**config.mk**
```make
export PLATFORM = asap7
export DESIGN_NAME = seq_demux7
export DESIGN_NICKNAME = d
export VERILOG_FILES = /design/src/rtl/seq_demux7.sv
export SDC_FILE = /design/constraint.sdc
export NUM_CORES = 1
export LEC_CHECK = 0
export ABC_AREA = 1
export BUFFER_PORTS_ARGS = -buffer_cell BUFx2_ASAP7_75t_R
export CAP_MARGIN = 20
export CORE_MARGIN = 2
export CORE_UTILIZATION = 58
export CORNER = BC
export CTS_BUF_LIST = BUFx8_ASAP7_75t_R
export DETAILED_ROUTE_END_ITERATION = 8
export PLACE_DENSITY_LB_ADDON = 0.05
export SLEW_MARGIN = 20
export SYNTH_ARGS = -nofsm -noshare
export SYNTH_HDL_FRONTEND = slang
export SYNTH_SLANG_ARGS = --single-unit
```
**constraint.sdc**
```tcl
# times in ps, capacitances in fF
create_clock -name clk -period 568 [get_ports clk]
set_input_delay 0 -clock clk [delete_from_list [all_inputs] [get_ports clk]]
set_output_delay 0 -clock clk [all_outputs]
set_load 10 [all_outputs]
```
**src/rtl/seq_demux7.sv**
```systemverilog
// seq_demux7: registered 1-to-7 demultiplexer.
// One input stream is routed into seven one-entry channel buffers, each with
// its own valid/ready handshake. The target channel comes either from the
// external select (with 3'b111 aliased to channel 0) or from an internal
// round-robin pointer that walks 0..6 on every accepted word.

module seq_demux7 #(
    parameter int W = 8
) (
    input  logic             clk,
    input  logic             rst_n,
    input  logic [W-1:0]     in_data,
    input  logic             in_valid,
    output logic             in_ready,
    input  logic [2:0]       sel,
    input  logic             auto_en,
    input  logic             seq_clr,
    output logic [7*W-1:0]   out_data,
    output logic [6:0]       out_valid,
    input  logic [6:0]       out_ready,
    output logic [2:0]       cur_sel
);

    logic [7*W-1:0] data_q;
    logic [7*W-1:0] data_d;
    logic [6:0]     valid_q;
    logic [6:0]     valid_d;
    logic [2:0]     seq_ptr_q;
    logic [2:0]     seq_ptr_d;

    logic [2:0]     esel;
    logic [7:0]     valid_ext;
    logic [7:0]     ready_ext;
    logic           accept;

    // Effective channel select; manual select 3'b111 folds onto channel 0.
    always_comb begin
        esel = 3'd0;
        if (auto_en) begin
            esel = seq_ptr_q;
        end else if (sel != 3'b111) begin
            esel = sel;
        end
    end

    // Padding to eight entries keeps every select value a legal index.
    assign valid_ext = {1'b0, valid_q};
    assign ready_ext = {1'b0, out_ready};

    // The selected buffer takes a word when empty or being drained this cycle.
    always_comb begin
        in_ready = !valid_ext[esel] || ready_ext[esel];
        accept   = in_valid && in_ready;
    end

    // Next buffer state: every channel drains on its own, at most one loads.
    always_comb begin
        data_d  = data_q;
        valid_d = valid_q & ~out_ready;
        for (int k = 0; k < 7; k++) begin
            if (accept && (esel == 3'(k))) begin
                data_d[k*W +: W] = in_data;
                valid_d[k]       = 1'b1;
            end
        end
    end

    // Sequence pointer: clear wins, otherwise advance 0..6 on auto-mode accepts.
    always_comb begin
        seq_ptr_d = seq_ptr_q;
        if (seq_clr) begin
            seq_ptr_d = 3'd0;
        end else if (accept && auto_en) begin
            seq_ptr_d = (seq_ptr_q == 3'd6) ? 3'd0 : seq_ptr_q + 3'd1;
        end
    end

    // State registers; reset discards all buffered words at once.
    always_ff @(posedge clk or negedge rst_n) begin
        if (!rst_n) begin
            data_q    <= '0;
            valid_q   <= '0;
            seq_ptr_q <= '0;
        end else begin
            data_q    <= data_d;
            valid_q   <= valid_d;
            seq_ptr_q <= seq_ptr_d;
        end
    end

    assign out_data  = data_q;
    assign out_valid = valid_q;
    assign cur_sel   = esel;

endmodule
```
**asap7_excerpts/config.mk**
```make
# From asap7/config.mk (excerpt)
# The design's config.mk overrides what is set with ?=.
export DONT_USE_CELLS          = *x1p*_ASAP7* *xp*_ASAP7*
export DONT_USE_CELLS          += SDF* ICG*
export IO_PLACER_H             ?= M4
export IO_PLACER_V             ?= M5
export MIN_ROUTING_LAYER       ?= M2
export MIN_CLK_ROUTING_LAYER   ?= M4
export MAX_ROUTING_LAYER       ?= M7
```
**asap7_excerpts/tech.lef**
```lef
# From asap7/lef/asap7_tech_1x_201209.lef (excerpt)
LAYER M2
  TYPE ROUTING ;
  DIRECTION HORIZONTAL ;
  WIDTH 0.018 ;
  PITCH 0.045 0.036 ;
END M2
LAYER M3
  TYPE ROUTING ;
  DIRECTION VERTICAL ;
  PITCH 0.036 ;
  WIDTH 0.018 ;
END M3
LAYER M4
  TYPE ROUTING ;
  DIRECTION HORIZONTAL ;
  PITCH 0.048 ;
  WIDTH 0.024 ;
END M4
LAYER M5
  TYPE ROUTING ;
  DIRECTION VERTICAL ;
  PITCH 0.048 ;
  WIDTH 0.024 ;
END M5
LAYER M6
  TYPE ROUTING ;
  DIRECTION HORIZONTAL ;
  PITCH 0.064 ;
  WIDTH 0.032 ;
END M6
LAYER M7
  TYPE ROUTING ;
  DIRECTION VERTICAL ;
  PITCH 0.064 ;
  WIDTH 0.032 ;
  TYPE ROUTING ;
  DIRECTION VERTICAL ;
END M7
# From asap7/lef/asap7sc7p5t_28_R_1x_220121a.lef (excerpt)
SITE asap7sc7p5t
  CLASS CORE ;
  SIZE 0.054 BY 0.270 ;
END asap7sc7p5t
```
**asap7_excerpts/setRC.tcl**
```tcl
# From asap7/setRC.tcl (excerpt)
# Resistance in kohm and capacitance in fF, per um of wire. Final timing uses extracted values instead.
set_layer_rc -layer M2 -resistance 4.62311E-02 -capacitance 1.84542E-01
set_layer_rc -layer M3 -resistance 3.63251E-02 -capacitance 1.53955E-01
set_layer_rc -layer M4 -resistance 2.03083E-02 -capacitance 1.89434E-01
set_layer_rc -layer M5 -resistance 1.93005E-02 -capacitance 1.71593E-01
set_layer_rc -layer M6 -resistance 1.18619E-02 -capacitance 1.76146E-01
set_layer_rc -layer M7 -resistance 1.25311E-02 -capacitance 1.47030E-01
set_wire_rc -signal -resistance 3.23151E-02 -capacitance 1.73323E-01
set_wire_rc -clock -resistance 5.13971E-02 -capacitance 1.44549E-01
```
**asap7_excerpts/cells.lib**
```liberty
/* Parts of the Liberty data used for synthesis and timing (excerpt, values as in the source). It
   holds, for a selection of cell families, the type with the most total area after synthesis of run
   1. It also covers part of the worst setup path after synthesis of run 1. Some of that path's arcs
   have their delay table, in full. Of an arc's conditions, only those that set its delay on the
   path are kept. Further tables are examples, with their first few index points only. Units and
   nominal conditions, the same in each file, are given once. Other cells, attributes and tables are
   omitted. */
/* asap7/lib/NLDM/asap7sc7p5t_AO_RVT_FF_nldm_211120.lib.gz */
library (asap7sc7p5t_AO_RVT_FF_nldm_211120) {
  delay_model : table_lookup;
  capacitive_load_unit (1,ff);
  leakage_power_unit : "1pW";
  time_unit : "1ps";
  voltage_unit : "1V";
  nom_temperature : 0;
  nom_voltage : 0.77;
  operating_conditions (PVT_0P77V_0C) {
    process : 1;
    temperature : 0;
    voltage : 0.77;
  }
  lu_table_template (delay_template_7x7_x1) {
    variable_1 : input_net_transition;
    variable_2 : total_output_net_capacitance;
  }
  cell (AOI21x1_ASAP7_75t_R) {
    area : 0.11664;
    pin (Y) {
      direction : output;
      function : "(!A1 * !B) + (!A2 * !B)";
      timing () {
        related_pin : "B";
        timing_sense : negative_unate;
        timing_type : combinational;
        when : "(A1 * !A2)";
        cell_rise (delay_template_7x7_x1) {
          index_1 ("5, 10, 20, 40, 80, 160, 320");
          index_2 ("0.36, 0.72, 1.44, 2.88, 5.76, 11.52, 23.04");
          values ( \
            "6.58224, 7.57425, 9.47029, 13.229, 20.5693, 35.1955, 64.3612", \
            "8.05003, 9.04459, 10.9626, 14.6989, 22.0752, 36.696, 65.8836", \
            "10.1169, 11.4443, 13.8547, 17.8818, 25.2913, 39.8242, 68.9943", \
            "12.9424, 14.6526, 17.8209, 23.0963, 31.6689, 46.3363, 75.462", \
            "16.785, 19.029, 23.0274, 29.9133, 41.2563, 59.0409, 88.1461", \
            "22.3696, 25.2988, 30.3598, 39.3327, 54.1722, 77.5126, 113.554", \
            "30.5717, 34.2711, 40.972, 52.4448, 71.599, 102.22, 149.492" \
          );
        }
      }
    }
    pin (A1) {
      direction : input;
      capacitance : 1.23979;
      rise_capacitance : 1.22328;
      fall_capacitance : 1.23979;
    }
    pin (A2) {
      direction : input;
      capacitance : 1.08977;
      rise_capacitance : 1.08884;
      fall_capacitance : 1.08977;
    }
    pin (B) {
      direction : input;
      capacitance : 1.24162;
      rise_capacitance : 1.24162;
      fall_capacitance : 1.23913;
    }
  }
}
/* asap7/lib/NLDM/asap7sc7p5t_INVBUF_RVT_FF_nldm_220122.lib.gz */
library (asap7sc7p5t_INVBUF_RVT_FF_nldm_211120) {
  lu_table_template (delay_template_7x7_x1) {
    variable_1 : input_net_transition;
    variable_2 : total_output_net_capacitance;
  }
  cell (BUFx6f_ASAP7_75t_R) {
    area : 0.1458;
    pin (Y) {
      direction : output;
      function : "A";
      timing () {
        related_pin : "A";
        timing_sense : positive_unate;
        timing_type : combinational;
        cell_rise (delay_template_7x7_x1) {
          index_1 ("5, 10, 20, 40, 80, 160, 320");
          index_2 ("2.88, 5.76, 11.52, 23.04, 46.08, 92.16, 184.32");
          values ( \
            "11.1796, 12.8783, 15.8158, 21.211, 31.6714, 52.4367, 93.878", \
            "12.7552, 14.4453, 17.3573, 22.7503, 33.1754, 54.0266, 95.4381", \
            "15.2904, 17.0001, 19.9247, 25.3504, 35.7968, 56.5456, 97.9057", \
            "18.7636, 20.5212, 23.5191, 28.9429, 39.4394, 60.216, 101.649", \
            "23.2679, 25.1298, 28.2278, 33.6601, 44.03, 64.9119, 106.453", \
            "28.7549, 30.8306, 34.1025, 39.6278, 50.11, 70.8639, 112.367", \
            "34.8474, 37.2272, 40.9109, 46.8083, 57.3144, 77.7961, 119.399" \
          );
        }
      }
    }
    pin (A) {
      direction : input;
      capacitance : 1.33316;
      rise_capacitance : 1.33316;
      fall_capacitance : 1.32962;
    }
  }
  cell (INVx1_ASAP7_75t_R) {
    area : 0.04374;
    leakage_power () {
      value : 32.6162;
    }
    pin (Y) {
      direction : output;
      function : "!A";
    }
    pin (A) {
      direction : input;
      capacitance : 0.683716;
      rise_capacitance : 0.683678;
      fall_capacitance : 0.683716;
    }
  }
}
/* asap7/lib/NLDM/asap7sc7p5t_OA_RVT_FF_nldm_211120.lib.gz */
library (asap7sc7p5t_OA_RVT_FF_nldm_211120) {
  lu_table_template (delay_template_7x7_x1) {
    variable_1 : input_net_transition;
    variable_2 : total_output_net_capacitance;
  }
  power_lut_template (power_template_7x7_x1) {
    variable_1 : input_transition_time;
    variable_2 : total_output_net_capacitance;
  }
  cell (OAI21x1_ASAP7_75t_R) {
    area : 0.11664;
    leakage_power () {
      value : 91.5746;
    }
    pin (Y) {
      direction : output;
      function : "(!A1 * !A2) + (!B)";
      timing () {
        related_pin : "B";
        timing_sense : negative_unate;
        timing_type : combinational;
        when : "(!A1 * A2)";
        cell_rise (delay_template_7x7_x1) {
          index_1 ("5, 10, 20, 40, 80, 160, 320");
          index_2 ("0.72, 1.44, 2.88, 5.76, 11.52, 23.04, 46.08");
          values ( \
            "4.5153, 5.54415, 7.57303, 11.4357, 19.1459, 34.3898, 64.7947", \
            "5.77036, 7.0775, 9.24196, 13.1404, 20.8487, 36.113, 66.6582", \
            "7.50921, 9.28714, 12.1151, 16.6274, 24.3531, 39.5391, 69.91", \
            "9.86958, 12.2873, 16.1448, 22.1334, 31.2917, 46.626, 77.0045", \
            "13.2078, 16.3835, 21.5228, 29.6533, 41.9807, 60.5372, 91.1939", \
            "17.9193, 22.0923, 29.0096, 39.9201, 56.6237, 81.5074, 118.539", \
            "24.5461, 30.0234, 39.1347, 53.7712, 76.0547, 110.118, 159.793" \
          );
        }
      }
      internal_power () {
        related_pin : "B";
        when : "(!A1 * A2)";
        rise_power (power_template_7x7_x1) {
          index_1 ("5, 10");
          index_2 ("0.72, 1.44");
          values ( \
            "0.448331, 0.457", \
            "0.437945, 0.443176" \
          );
        }
      }
    }
    pin (A1) {
      direction : input;
      capacitance : 1.23921;
      rise_capacitance : 1.23921;
      fall_capacitance : 1.22492;
    }
    pin (A2) {
      direction : input;
      capacitance : 1.07892;
      rise_capacitance : 1.07761;
      fall_capacitance : 1.07892;
    }
    pin (B) {
      direction : input;
      capacitance : 1.37889;
      rise_capacitance : 1.37827;
      fall_capacitance : 1.37889;
    }
  }
}
/* asap7/lib/NLDM/asap7sc7p5t_SIMPLE_RVT_FF_nldm_211120.lib.gz */
library (asap7sc7p5t_SIMPLE_RVT_FF_nldm_250407) {
  cell (NOR2x1_ASAP7_75t_R) {
    area : 0.08748;
    cell_leakage_power : 45.8729;
    leakage_power () {
      value : 45.8729;
    }
    pin (Y) {
      direction : output;
      function : "(!A * !B)";
    }
    pin (A) {
      direction : input;
      capacitance : 1.08944;
      rise_capacitance : 1.05275;
      fall_capacitance : 1.08944;
    }
    pin (B) {
      direction : input;
      capacitance : 1.10419;
      rise_capacitance : 1.10419;
      fall_capacitance : 1.10223;
    }
  }
}
/* asap7/lib/NLDM/asap7sc7p5t_SEQ_RVT_FF_nldm_220123.lib */
library (asap7sc7p5t_SEQ_RVT_FF_nldm_220123) {
  power_lut_template (passive_power_template_7x1) {
    variable_1 : input_transition_time;
  }
  cell (DFFASRHQNx1_ASAP7_75t_R) {
    area : 0.37908;
    leakage_power () {
      value : 190.671;
    }
    pin (QN) {
      direction : output;
      function : "IQN";
    }
    pin (CLK) {
      direction : input;
      capacitance : 0.503152;
      rise_capacitance : 0.503152;
      fall_capacitance : 0.502958;
      internal_power () {
        when : "(!D * !RESETN * !SETN * !QN)";
        rise_power (passive_power_template_7x1) {
          index_1 ("5, 10, 20");
          values ( \
            "0.3345, 0.32966, 0.324972" \
          );
        }
      }
    }
    pin (D) {
      direction : input;
      capacitance : 0.623429;
      rise_capacitance : 0.623429;
      fall_capacitance : 0.620511;
    }
    pin (RESETN) {
      direction : input;
      capacitance : 0.802909;
      rise_capacitance : 0.802909;
      fall_capacitance : 0.800303;
    }
    pin (SETN) {
      direction : input;
      capacitance : 1.16446;
      rise_capacitance : 1.16211;
      fall_capacitance : 1.16446;
    }
    ff (IQN,IQNN) {
      clear : "!SETN";
      clocked_on : "CLK";
      next_state : "!D";
      preset : "!RESETN";
    }
  }
}
```
### Use of the excerpt's cells after synthesis of run 1

Instances and area:

| cell | number | area (µm²) |
|---|---|---|
| DFFASRHQNx1 | 66 | 25.019 |
| OAI21x1 | 46 | 5.365 |
| NOR2x1 | 53 | 4.636 |
| INVx1 | 93 | 4.068 |
| AOI21x1 | 18 | 2.100 |
| BUFx6f | 10 | 1.458 |
| types not in the excerpt (16) | 142 | 13.691 |
| all cells | 428 | 56.337 |

### Worst setup path after synthesis of run 1, arc by arc

No wires, ideal clock.

| launch | value |
|---|---|
| path type | register to register |
| launch clock arrival | 0.0 ps |

Arc by arc:

| cell | timing arc | transitions | slew at the input (ps) | load (fF) | cell delay (ps) | arrival at the output (ps) |
|---|---|---|---|---|---|---|
| DFFASRHQNx1 | CLK -> QN | rise -> rise | 0.0 | 2.81 | 44.5 | 44.5 |
| NOR2x1 | A -> Y | rise -> fall | 27.0 | 1.24 | 13.7 | 58.2 |
| AOI21x1 | B -> Y | fall -> rise | 14.9 | 11.64 | 38.5 | 96.7 |
| INVx4 | A -> Y | rise -> fall | 71.4 | 3.37 | 11.4 | 108.1 |
| BUFx6f | A -> Y | fall -> fall | 16.2 | 20.49 | 23.4 | 131.5 |
| AOI21x1 | B -> Y | fall -> rise | 21.0 | 1.08 | 12.8 | 144.3 |
| OAI21x1 | A2 -> Y | rise -> fall | 15.3 | 1.05 | 8.5 | 152.8 |
| NAND2x1 | A -> Y | fall -> rise | 15.8 | 2.30 | 15.7 | 168.6 |
| AOI21x1 | A1 -> Y | rise -> fall | 20.3 | 8.57 | 26.7 | 195.3 |
| NAND2x2 | B -> Y | fall -> rise | 43.2 | 8.89 | 28.7 | 223.9 |
| BUFx6f | A -> Y | rise -> rise | 36.2 | 12.22 | 23.2 | 247.1 |
| NAND2x2 | B -> Y | rise -> fall | 16.3 | 1.38 | 7.1 | 254.2 |
| OAI21x1 | B -> Y | fall -> rise | 13.7 | 0.62 | 6.2 | 260.4 |

| at the end point | value |
|---|---|
| arrival | 260.4 ps |
| data required time | 552.6 ps |
| path slack | 292.2 ps |

==> impl_results.md, run 1 <==
- Die height: 13.9 microns
- Buf/Inv on CP: 2
- Most common cell after layout, fill and taps aside: BUFx2
- Post-DP HPWL: 926 microns
- Initial drt markers: 143
- RR Startpoint: seq_ptr_q[0]$_DFFE_PN0P_
- Element type at the critical path end: flip-flop
- Setup-failing EPs final: 0
- Tcrit/Tclk final: 63.3%
- Peak supply drop: 0.00537 V
- ANT cells: 0
- Worst setup path startpoint: seq_ptr_q[0]$_DFFE_PN0P_
- Rows: 35
- Grt total ovfl: 0
- Most frequent cells in the layout: BUFx2, INVx1, DFFASRHQNx1, TIEHIx1, NOR2x1
- Top cell family by delay on the critical path: simple AND/OR/NAND/NOR gates
- Insertion delay to the later sink of the worst-skew pair: 40 ps
- RSZ-0062 raised after global routing: false
- RePlAce Congestion: 0.552
- Die W: 13.9 microns
- Postcts setup bufs: 0
- Hold Path Class: input port to async pin
- Util after Layout: 76.2%
- Reg clk slew, reported paths: 14 ps
- First-pass GRT wire length: 2000 microns
- Initial core utilization: 61.0%
- Vias per std cell: 6.08
- Crit Path Max Fanout: 41
- CP startpoint kind: flip-flop
- Final wirelength: 1240 microns
- Pre-antenna DRT Iters: 4
- Fin crit period: 359 ps
- Syn Std Cell Area: 56.3 sq um
- R2r setup slk: 209 ps
- Vias after detailed routing: 4,161
- Clock Tree Root: BUFx8
- Vias in the first global route: 3,961
- Critical Path AT: 392 ps
- Static Leak: 0.0335 uW
- DR WL/cell: 1.81 microns
- GRT Total Usage: 7.90%
- DRC: 0
- Port Buf Inserts: 89
- Post-synthesis cell count: 428
- Top post-synthesis cells by area: DFFASRHQNx1, OAI21x1, NOR2x1
- Synth area leader: DFFASRHQNx1
- Worst-margin pin slew: 224 ps
- Clk_skew: 2.60 ps
- Area grow syn2layout: 24.9%
- Avg Inst Size Synth: 0.132 sq um
- R2R cell count: 12
- Post-synthesis sequential area ratio: 44.4%
- Highest Clock Rate: 2.78 GHz
- Htree depth: 3
- Worst r2r dst: out_data[53]$_DFFE_PN0P_
- Layout cell share with drive strength beyond 1: 30.3%
- #FFs+latches synth: 66
- MaxCap Viol Count: 0
- Final Hold Violating Endpoints: 4
- Die area: 192 sq um
- Clock tree from TritonCTS: done
- Post-route ant nets: 0
- Netlist cell types: 22
- Core Area: 92.4 sq um
- Max Slew Vio Count: 0
- Clock Path Buffers: 2
- WP data required: 601 ps
- CP max stage delay: 58 ps
- CTS Buf Count: 9
- Failing checks: hold timing
- Clock Sinks: 66
- Crit path kind: flip-flop to flip-flop
- Hold Slack: -6.27 ps
- Pwr Density: 15,600 nW/um^2
- NumNets Final: 632
- Largest net degree at the start of global routing: 67
- Share of the synthesized area in the top cell type: 44.4%
- Fin Setup TNS: 0 ps
- Slew headroom: 30.1%
- Crit path cell chain: NOR2x2 -> AOI21x1 -> NAND2x2 -> INVx1 -> NAND2x1 -> AOI21x1 -> NOR2x1 -> AOI21x1 -> BUFx3 -> NAND2x2 -> NAND2x1 -> OAI21x1
- I/O pins: 90
- YS warnings: 1
- Cell with the largest stage delay on the worst path: AOI21x1
- Status: finished with violations
- Cell repeated most along the worst path: AOI21x1
worst max-delay path by stage:
stage / to / slack (ps) / cells past startpoint
floorplan: out_data[38]$_DFFE_PN0P_ / 292 / 12
global placement: out_data[48]$_DFFE_PN0P_ / 220 / 12
detailed placement: out_data[53]$_DFFE_PN0P_ / 211 / 12
CTS: out_data[53]$_DFFE_PN0P_ / 207 / 12
global route: out_data[53]$_DFFE_PN0P_ / 190 / 12
finish: out_data[53]$_DFFE_PN0P_ / 209 / 12
final cells by class:
type | count | area (sq um)
fillers | 503 | 22.0
tie cells | 66 | 2.89
inverters | 96 | 4.30
multi-input cells | 250 | 25.1
flip-flops and latches | 66 | 25.0
repair buffers | 120 | 8.76
clock inverters | 6 | 0.496
clock buffers | 10 | 1.75
well taps | 70 | 2.04
through the flow:
stage | cells | power, uW | setup slack (ps) | area, sq um
after detailed placement | 638 | 941 | 211 | 66.0
after CTS | 684 | 1100 | 207 | 70.4
after floorplan | 493 | 824 | 292 | 59.2
final | 684 | 1100 | 209 | 70.4
after global routing | 684 | 1130 | 190 | 70.4
after global placement | 638 | 936 | 220 | 66.0
metal layers:
layer,global-route usage (%),vias to the layer above,wire length [microns]
M7,0,-,0
M2,16.2,2211,408
M3,16.3,277,631
M6,0,0,0
M5,2.66,0,57
M4,3.39,59,142
M1,-,1614,-
cell families (layout without fill, tap and decap cells):
| family | count (synthesis) | count (layout) | synth area share [%] |
|---|---|---|---|
| buf+inv | 111 | 232 | 10.9 |
| other cells | 1 | 66 | 0.0776 |
| simple gates | 145 | 145 | 23.6 |
| xor+xnor | 1 | 1 | 0.285 |
| compound gates | 104 | 104 | 20.8 |
| flops | 66 | 66 | 44.4 |
flip-flops by register name, indices dropped and copies added, names as in the netlist:
name	cells
seq_ptr_q	3
out_valid	7
out_data	56
worst reg2reg max path, stage delays in order, from the launching register on:
cell,delay (ps)
DFFASRHQNx1,55
NOR2x2,26
AOI21x1,60
NAND2x2,26
INVx1,14
NAND2x1,9
AOI21x1,9
NOR2x1,16
AOI21x1,11
BUFx3,37
NAND2x2,48
NAND2x1,31
OAI21x1,12
cell usage after synthesis, drive strengths merged:
library cell and n:
NOR2 55, AO22 4, AND3 33, AOI21 18, INV 96, AND2 6
AOI211 1, TIEHI 1, OA21 32, DFFASRHQN 66, NAND2 50, NAND3 1
AO21 3, OAI21 46, BUF 15, XNOR2 1
what timing repair did:
action / CTS / global route
endpoints found under the hold margin: 34 / 0
resized for setup: 0 / 0
hold buffers: 30 / 0
report_power, final:
group | switching, uW | internal (uW) | total, uW
clock | 72.1 | 85.4 | 158
combinational | 442 | 184 | 626
sequential | 37.7 | 275 | 313
total | 552 | 545 | 1100
(Power assumes the default switching activity.)
==> run 2: changes to the inputs <==
--- a/config.mk
+++ b/config.mk
@@ -5,11 +5,11 @@
 export SDC_FILE = /design/constraint.sdc
 export NUM_CORES = 1
 export LEC_CHECK = 0
-export ABC_AREA = 1
+export ABC_AREA = 0
 export BUFFER_PORTS_ARGS = -buffer_cell BUFx2_ASAP7_75t_R
 export CAP_MARGIN = 20
 export CORE_MARGIN = 2
-export CORE_UTILIZATION = 58
+export CORE_UTILIZATION = 51
 export CORNER = BC
 export CTS_BUF_LIST = BUFx8_ASAP7_75t_R
 export DETAILED_ROUTE_END_ITERATION = 8
==> constraint.sdc (replaced) <==
# times in ps, capacitances in fF
create_clock -name clk -period 310 [get_ports clk]
set_input_delay 0 -clock clk [delete_from_list [all_inputs] [get_ports clk]]
set_output_delay 0 -clock clk [all_outputs]
set_load 10 [all_outputs]
==> impl_results.md, run 2 <==
- NumNets Final: 574
- M3 Use GR: 14.5%
- Final wirelength: 1190 microns
- Highest Clock Rate: 3.47 GHz
- Grt M4 use: 3.10%
- WP data required: 310 ps
- Cell repeated most along the worst path: NAND2x1
- Post-synthesis sequential area ratio: 51.3%
- Pre-antenna DRT Iters: 4
- CP startpoint kind: flip-flop
- MaxCap Viol Count: 0
- Vias after detailed routing: 3,843
- Initial drt markers: 130
- Clock share of power: 19.4%
- Static Leak: 0.0316 uW
- CTS Buf Count: 9
- Crit path kind: flip-flop to output pin
- Cell with the largest stage delay on the worst path: DFFASRHQNx1
- Setup-failing EPs final: 0
- Element type at the critical path end: output pin
- Layout cell share with drive strength beyond 1: 40.1%
- Tcrit/Tclk final: 93.0%
- PostCTS Resize Cnt: 0
- Netlist cell types: 27
- GR Util M2: 16.0%
- Busiest grt layer: M2
- Share of the synthesized area in the top cell type: 51.3%
- Core Area: 91.9 sq um
- Total Power: 1440 uW
- Final worst slack: 21.8 ps
- Pre-CTS setup slack: 47.0 ps
- #FFs+latches synth: 66
- Final Hold Violating Endpoints: 1
- Synth area leader: DFFASRHQNx1
- Post-synth ARST share: 100%
- Die height: 13.8 microns
- Vias in the first global route: 3,403
- FILL cells: 528
- Top post-synthesis cells by area: DFFASRHQNx1, OA21x2, AO21x1
- M3 wire len: 568 microns
- Syn Std Cell Area: 48.8 sq um
- Post-route ant nets: 0
- Max Slew Vio Count: 0
- Die W: 13.8 microns
- CP max stage delay: 55 ps
- Htree depth: 3
- Cell Int Power: 784 uW
- Psw: 659 uW
- Fin Setup TNS: 0 ps
- Most frequent cells in the layout: BUFx2, INVx1, DFFASRHQNx1, TIEHIx1, AO21x1
- Clk_skew: 2.76 ps
- Worst-margin pin slew: 225 ps
- Sum of routed wire segments on M2: 425 microns
- Reg clk slew, reported paths: 12 ps
- Combinational share of power: 48.2%
- Most common cell after layout, fill and taps aside: BUFx2
- Slew headroom: 29.6%
- Peak supply drop: 0.00698 V
- Post-DP HPWL: 850 microns
- Max FFs per register: 56
- Crit path cell chain: INVx1 -> NAND2x1 -> AO211x2 -> AND5x1 -> NAND2x1 -> OA21x2 -> BUFx2
- DRC: 0
- WL M4: 133 microns
- YS warnings: 1
- Initial core utilization: 53.1%
- Hold Slack: -0.897 ps
- Status: finished with violations
- Area grow syn2layout: 31.6%
- Port Buf Inserts: 89
- Ys flop type: DFFASRHQNx1
- Grt total ovfl: 0
- Clock tree from TritonCTS: done
- GRT Total Usage: 7.41%
- Post-synth top cells: INVx1, DFFASRHQNx1, AO21x1, NAND2x1, OA21x2
- DR WL/cell: 1.89 microns
- Avg Inst Size Synth: 0.138 sq um
- Clock Sinks: 66
- Vias per std cell: 6.14
- Largest net degree at the start of global routing: 67
- ANT cells: 0
- Fin crit period: 288 ps
- Failing checks: hold timing
- Hold Path Class: input port to async pin
- Most frequent cell after synthesis: INVx1
- RePlAce Congestion: 0.543
- Switching Fraction: 45.7%
- First-pass GRT wire length: 1830 microns
- Crit Path Max Fanout: 8
- Clock Path Buffers: 2
- Critical Path AT: 288 ps
- Rows: 35
- Sequential group share of total power: 32.4%
- Pwr Density: 22,500 nW/um^2
- RSZ-0062 raised after global routing: false
- Die area: 190 sq um
- Insertion delay to the later sink of the worst-skew pair: 40 ps
- Post-synthesis cell count: 354
- Clock Tree Root: BUFx8
- I/O pins: 90
[run 2: worst paths after layout]
kind	from	end	slack [ps]	cells after the start
hold / removal	rst_n	out_data[10]$_DFFE_PN0P_	-0.9	1
max in group asynchronous	rst_n	seq_ptr_q[0]$_DFFE_PN0P_	264	1
setup / recovery	seq_ptr_q[0]$_DFFE_PN0P_	in_ready	22	7
hold reg to reg	out_data[37]$_DFFE_PN0P_	out_data[37]$_DFFE_PN0P_	48	2
setup reg to reg	seq_ptr_q[0]$_DFFE_PN0P_	out_data[44]$_DFFE_PN0P_	41	7
min in group clk	out_ready[0]	out_valid[0]$_DFF_PN0_	1	5
[run 2: power by group through the flow]
stage	sequential (uW)	clock (uW)	combinational (uW)
after floorplan	465	0	544
after global placement	472	0	685
after detailed placement	473	0	688
after CTS	468	281	702
after global routing	472	291	720
final	468	280	696
[run 2: stage by stage]
step / cells / instance area [sq um] / util (%)
final: 626 / 64.2 / 69.9
after global routing: 626 / 64.2 / 69.9
after CTS: 625 / 64.2 / 69.8
after detailed placement: 568 / 59.0 / 64.3
after global placement: 568 / 59.0 / 64.3
after floorplan: 419 / 51.7 / -
[run 2: routing by layer]
metal	vias up	share of wire (%)
M5	4	4.7
M2	2057	36
M7	-	0
M6	0	0.25
M3	267	48
M4	68	11
M1	1447	-
[run 2: logic make-up after synthesis]
| family | Yosys count | synth area share, % |
|---|---|---|
| AND/OR/NAND/NOR | 99 | 18.6 |
| AO/OA/AOI/OAI | 94 | 19.7 |
| buffers and inverters | 94 | 10.4 |
| flip-flops | 66 | 51.3 |
| other | 1 | 0.0896 |
[run 2: worst max-delay path: cells and delay by family (launching register included)]
| family | cells | cell delay [ps] |
|---|---|---|
| AO/OA/AOI/OAI | 2 | 46 |
| buffers and inverters | 2 | 51 |
| flip-flops | 1 | 55 |
| AND/OR/NAND/NOR | 3 | 92 |
[run 2: final cells by class]
| cell class | count | area [sq um] | share of cell area (%) |
|---|---|---|---|
| clock buffer | 10 | 1.75 | 2.72 |
| clock inverter | 6 | 0.394 | 0.613 |
| inverter | 80 | 3.54 | 5.52 |
| multi-input combinational | 193 | 18.7 | 29.1 |
| sequential | 66 | 25.0 | 39.0 |
| tap | 70 | 2.04 | 3.18 |
| tie | 66 | 2.89 | 4.49 |
| timing repair buffer | 135 | 9.90 | 15.4 |
[run 2: what timing repair did]
| item | in CTS | in global routing |
|---|---|---|
| endpoints found under the hold margin | 61 | 1 |
| hold buffers | 41 | 1 |
| setup endpoints to repair | 0 | 0 |
| setup buffers | 0 | 0 |
==> run 3: changes to the inputs <==
--- a/config.mk
+++ b/config.mk
@@ -8,6 +8,7 @@
 export ABC_AREA = 0
 export BUFFER_PORTS_ARGS = -buffer_cell BUFx2_ASAP7_75t_R
 export CAP_MARGIN = 20
+export CORE_ASPECT_RATIO = 0.6
 export CORE_MARGIN = 2
 export CORE_UTILIZATION = 51
 export CORNER = BC
==> impl_results.md, run 3 (same netlist as run 2, synthesis figures left out) <==
- Status: finished clean
- Fin Setup TNS: 0 ps
- Hold Slack: 0.612 ps
- FILL cells: 520
- Core Area: 91.3 sq um
- Largest net degree at the start of global routing: 67
- RSZ-0062 raised after global routing: false
- Clock Tree Root: BUFx8
- Die area: 193 sq um
- Fin crit period: 276 ps
- NumNets Final: 576
- Crit path cell chain: INVx1 -> AND2x2 -> OR5x1 -> AND5x1 -> NAND2x1 -> OA21x2 -> BUFx2
- I/O pins: 90
- Worst-margin pin slew: 224 ps
- Most common cell after layout, fill and taps aside: BUFx2
- Hold Path Class: input port to flip-flop
- Highest Clock Rate: 3.63 GHz
- Initial core utilization: 53.4%
- Insertion delay to the later sink of the worst-skew pair: 41 ps
- Die height: 11.6 microns
- Hold depth: 4
- R2r setup slk: 40 ps
- Cell with the largest stage delay on the worst path: DFFASRHQNx1
- Pre-antenna DRT Iters: 4
- Tcrit/Tclk final: 89.0%
- Rows: 27
- Static Leak: 0.0317 uW
- Top cell family by delay on the critical path: simple AND/OR/NAND/NOR gates
- Setup-failing EPs final: 0
- Vias after detailed routing: 3,908
- ANT cells: 0
- Postcts setup bufs: 0
- Layout cell share with drive strength beyond 1: 40.2%
- Crit path kind: flip-flop to output pin
- CP startpoint kind: flip-flop
- Reg clk slew, reported paths: 11 ps
- Worst r2r dst: out_data[7]$_DFFE_PN0P_
- Final wirelength: 1240 microns
- Grt total ovfl: 0
- Clock tree from TritonCTS: done
- Levels on crit path: 7
- Post-DP HPWL: 896 microns
- RePlAce Congestion: 0.664
- Clock Sinks: 66
- Crit Path Max Fanout: 6
- Initial drt markers: 94
- Final Hold Violating Endpoints: 0
- Clk_skew: 2.90 ps
- Most frequent cells in the layout: BUFx2, INVx1, DFFASRHQNx1, TIEHIx1, AO21x1
- RR Startpoint: seq_ptr_q[1]$_DFFE_PN0P_
- CP max stage delay: 56 ps
- Slew headroom: 30.0%
- Port Buf Inserts: 89
- Die W: 16.6 microns
- DRC: 0
- CTS Buf Count: 9
- Worst setup path startpoint: seq_ptr_q[1]$_DFFE_PN0P_
- Max Slew Vio Count: 0
- Pwr Density: 22,700 nW/um^2
- Placed cell area: 58.6 sq um
- WP data required: 310 ps
- Max FFs per register: 56
- Area grow syn2layout: 30.9%
- DR WL/cell: 2.03 microns
- Clock Path Buffers: 2
- Peak supply drop: 0.00565 V
- MaxCap Viol Count: 0
- First-pass GRT wire length: 1940 microns
- Post-route ant nets: 0
- Htree depth: 3
- Vias in the first global route: 3,651
- Critical Path Sink: in_ready
- Vias per std cell: 6.40
- Buf/Inv on CP: 2
- Critical Path AT: 276 ps
- Final Cell Area: 63.9 sq um
- GRT Total Usage: 7.89%
- Element type at the critical path end: output pin
- R2R cell count: 7
run 3: cell count changes in the layout (fill, tap and decap cells not counted):
cell	change
BUFx2	+2
INVx4	-2
BUFx8	+1
run 3: report_power, final:
| part | switching (uW) | internal (uW) | total (uW) | leakage, uW |
|---|---|---|---|---|
| sequential | 56.0 | 411 | 467 | 0.00771 |
| clock | 115 | 163 | 278 | 0.00179 |
| combinational | 481 | 221 | 702 | 0.0222 |
run 3: area by class of cell:
class,count,area (sq um),share of cell area [%]
repair buffers,137,10.0,15.7
well taps,54,1.57,2.46
inverters,80,3.54,5.54
tie cells,66,2.89,4.52
flip-flops and latches,66,25.0,39.2
clock buffers,11,1.92,3.01
clock inverters,4,0.219,0.342
multi-input cells,193,18.7,29.2
run 3: worst min-delay path by stage:
stage            startpoint                  endpoint  slack, ps
4_1_cts          in_data[0]  out_data[32]$_DFFE_PN0P_       0.01
3_5_place_dp   out_ready[4]    out_valid[4]$_DFF_PN0_         10
6_report         in_data[0]  out_data[32]$_DFFE_PN0P_        0.6
2_1_floorplan         rst_n   out_data[0]$_DFFE_PN0P_        -17
3_3_place_gp   out_ready[0]    out_valid[0]$_DFF_PN0_         10
5_1_grt          in_data[0]  out_data[48]$_DFFE_PN0P_        0.1
run 3: metal layers:
layer	up-vias	global-route usage (%)	wire length [microns]
M1	1450	-	-
M2	2065	17.1	434
M3	330	14.6	552
M4	63	4.84	196
M5	0	2.33	56
M6	0	0	0
M7	-	0	0
run 3: through the flow:
step           power [uW]  worst slack, ps  std cells  util (%)
3_5_place_dp         1160             45.0        552      64.1
2_1_floorplan        1010             42.9        419         -
4_1_cts              1450             36.4        610      69.9
3_3_place_gp         1160             50.1        552      64.1
6_report             1450             34.2        611      70.0
5_1_grt              1490             26.4        611      70.0
run 3: timing repair:
item	CTS	global route
endpoints found under the setup margin	0	0
hold buffers	43	1
endpoints found under the hold margin	61	2
gates resized for setup	0	0
run 3: worst reg2reg max path, stage delays in order, from the launching register on:
cell and delay (ps):
DFFASRHQNx1 56, INVx1 21, AND2x2 26, OR5x1 30
AND5x1 27, AO21x1 57, NAND2x1 23, OA21x2 18
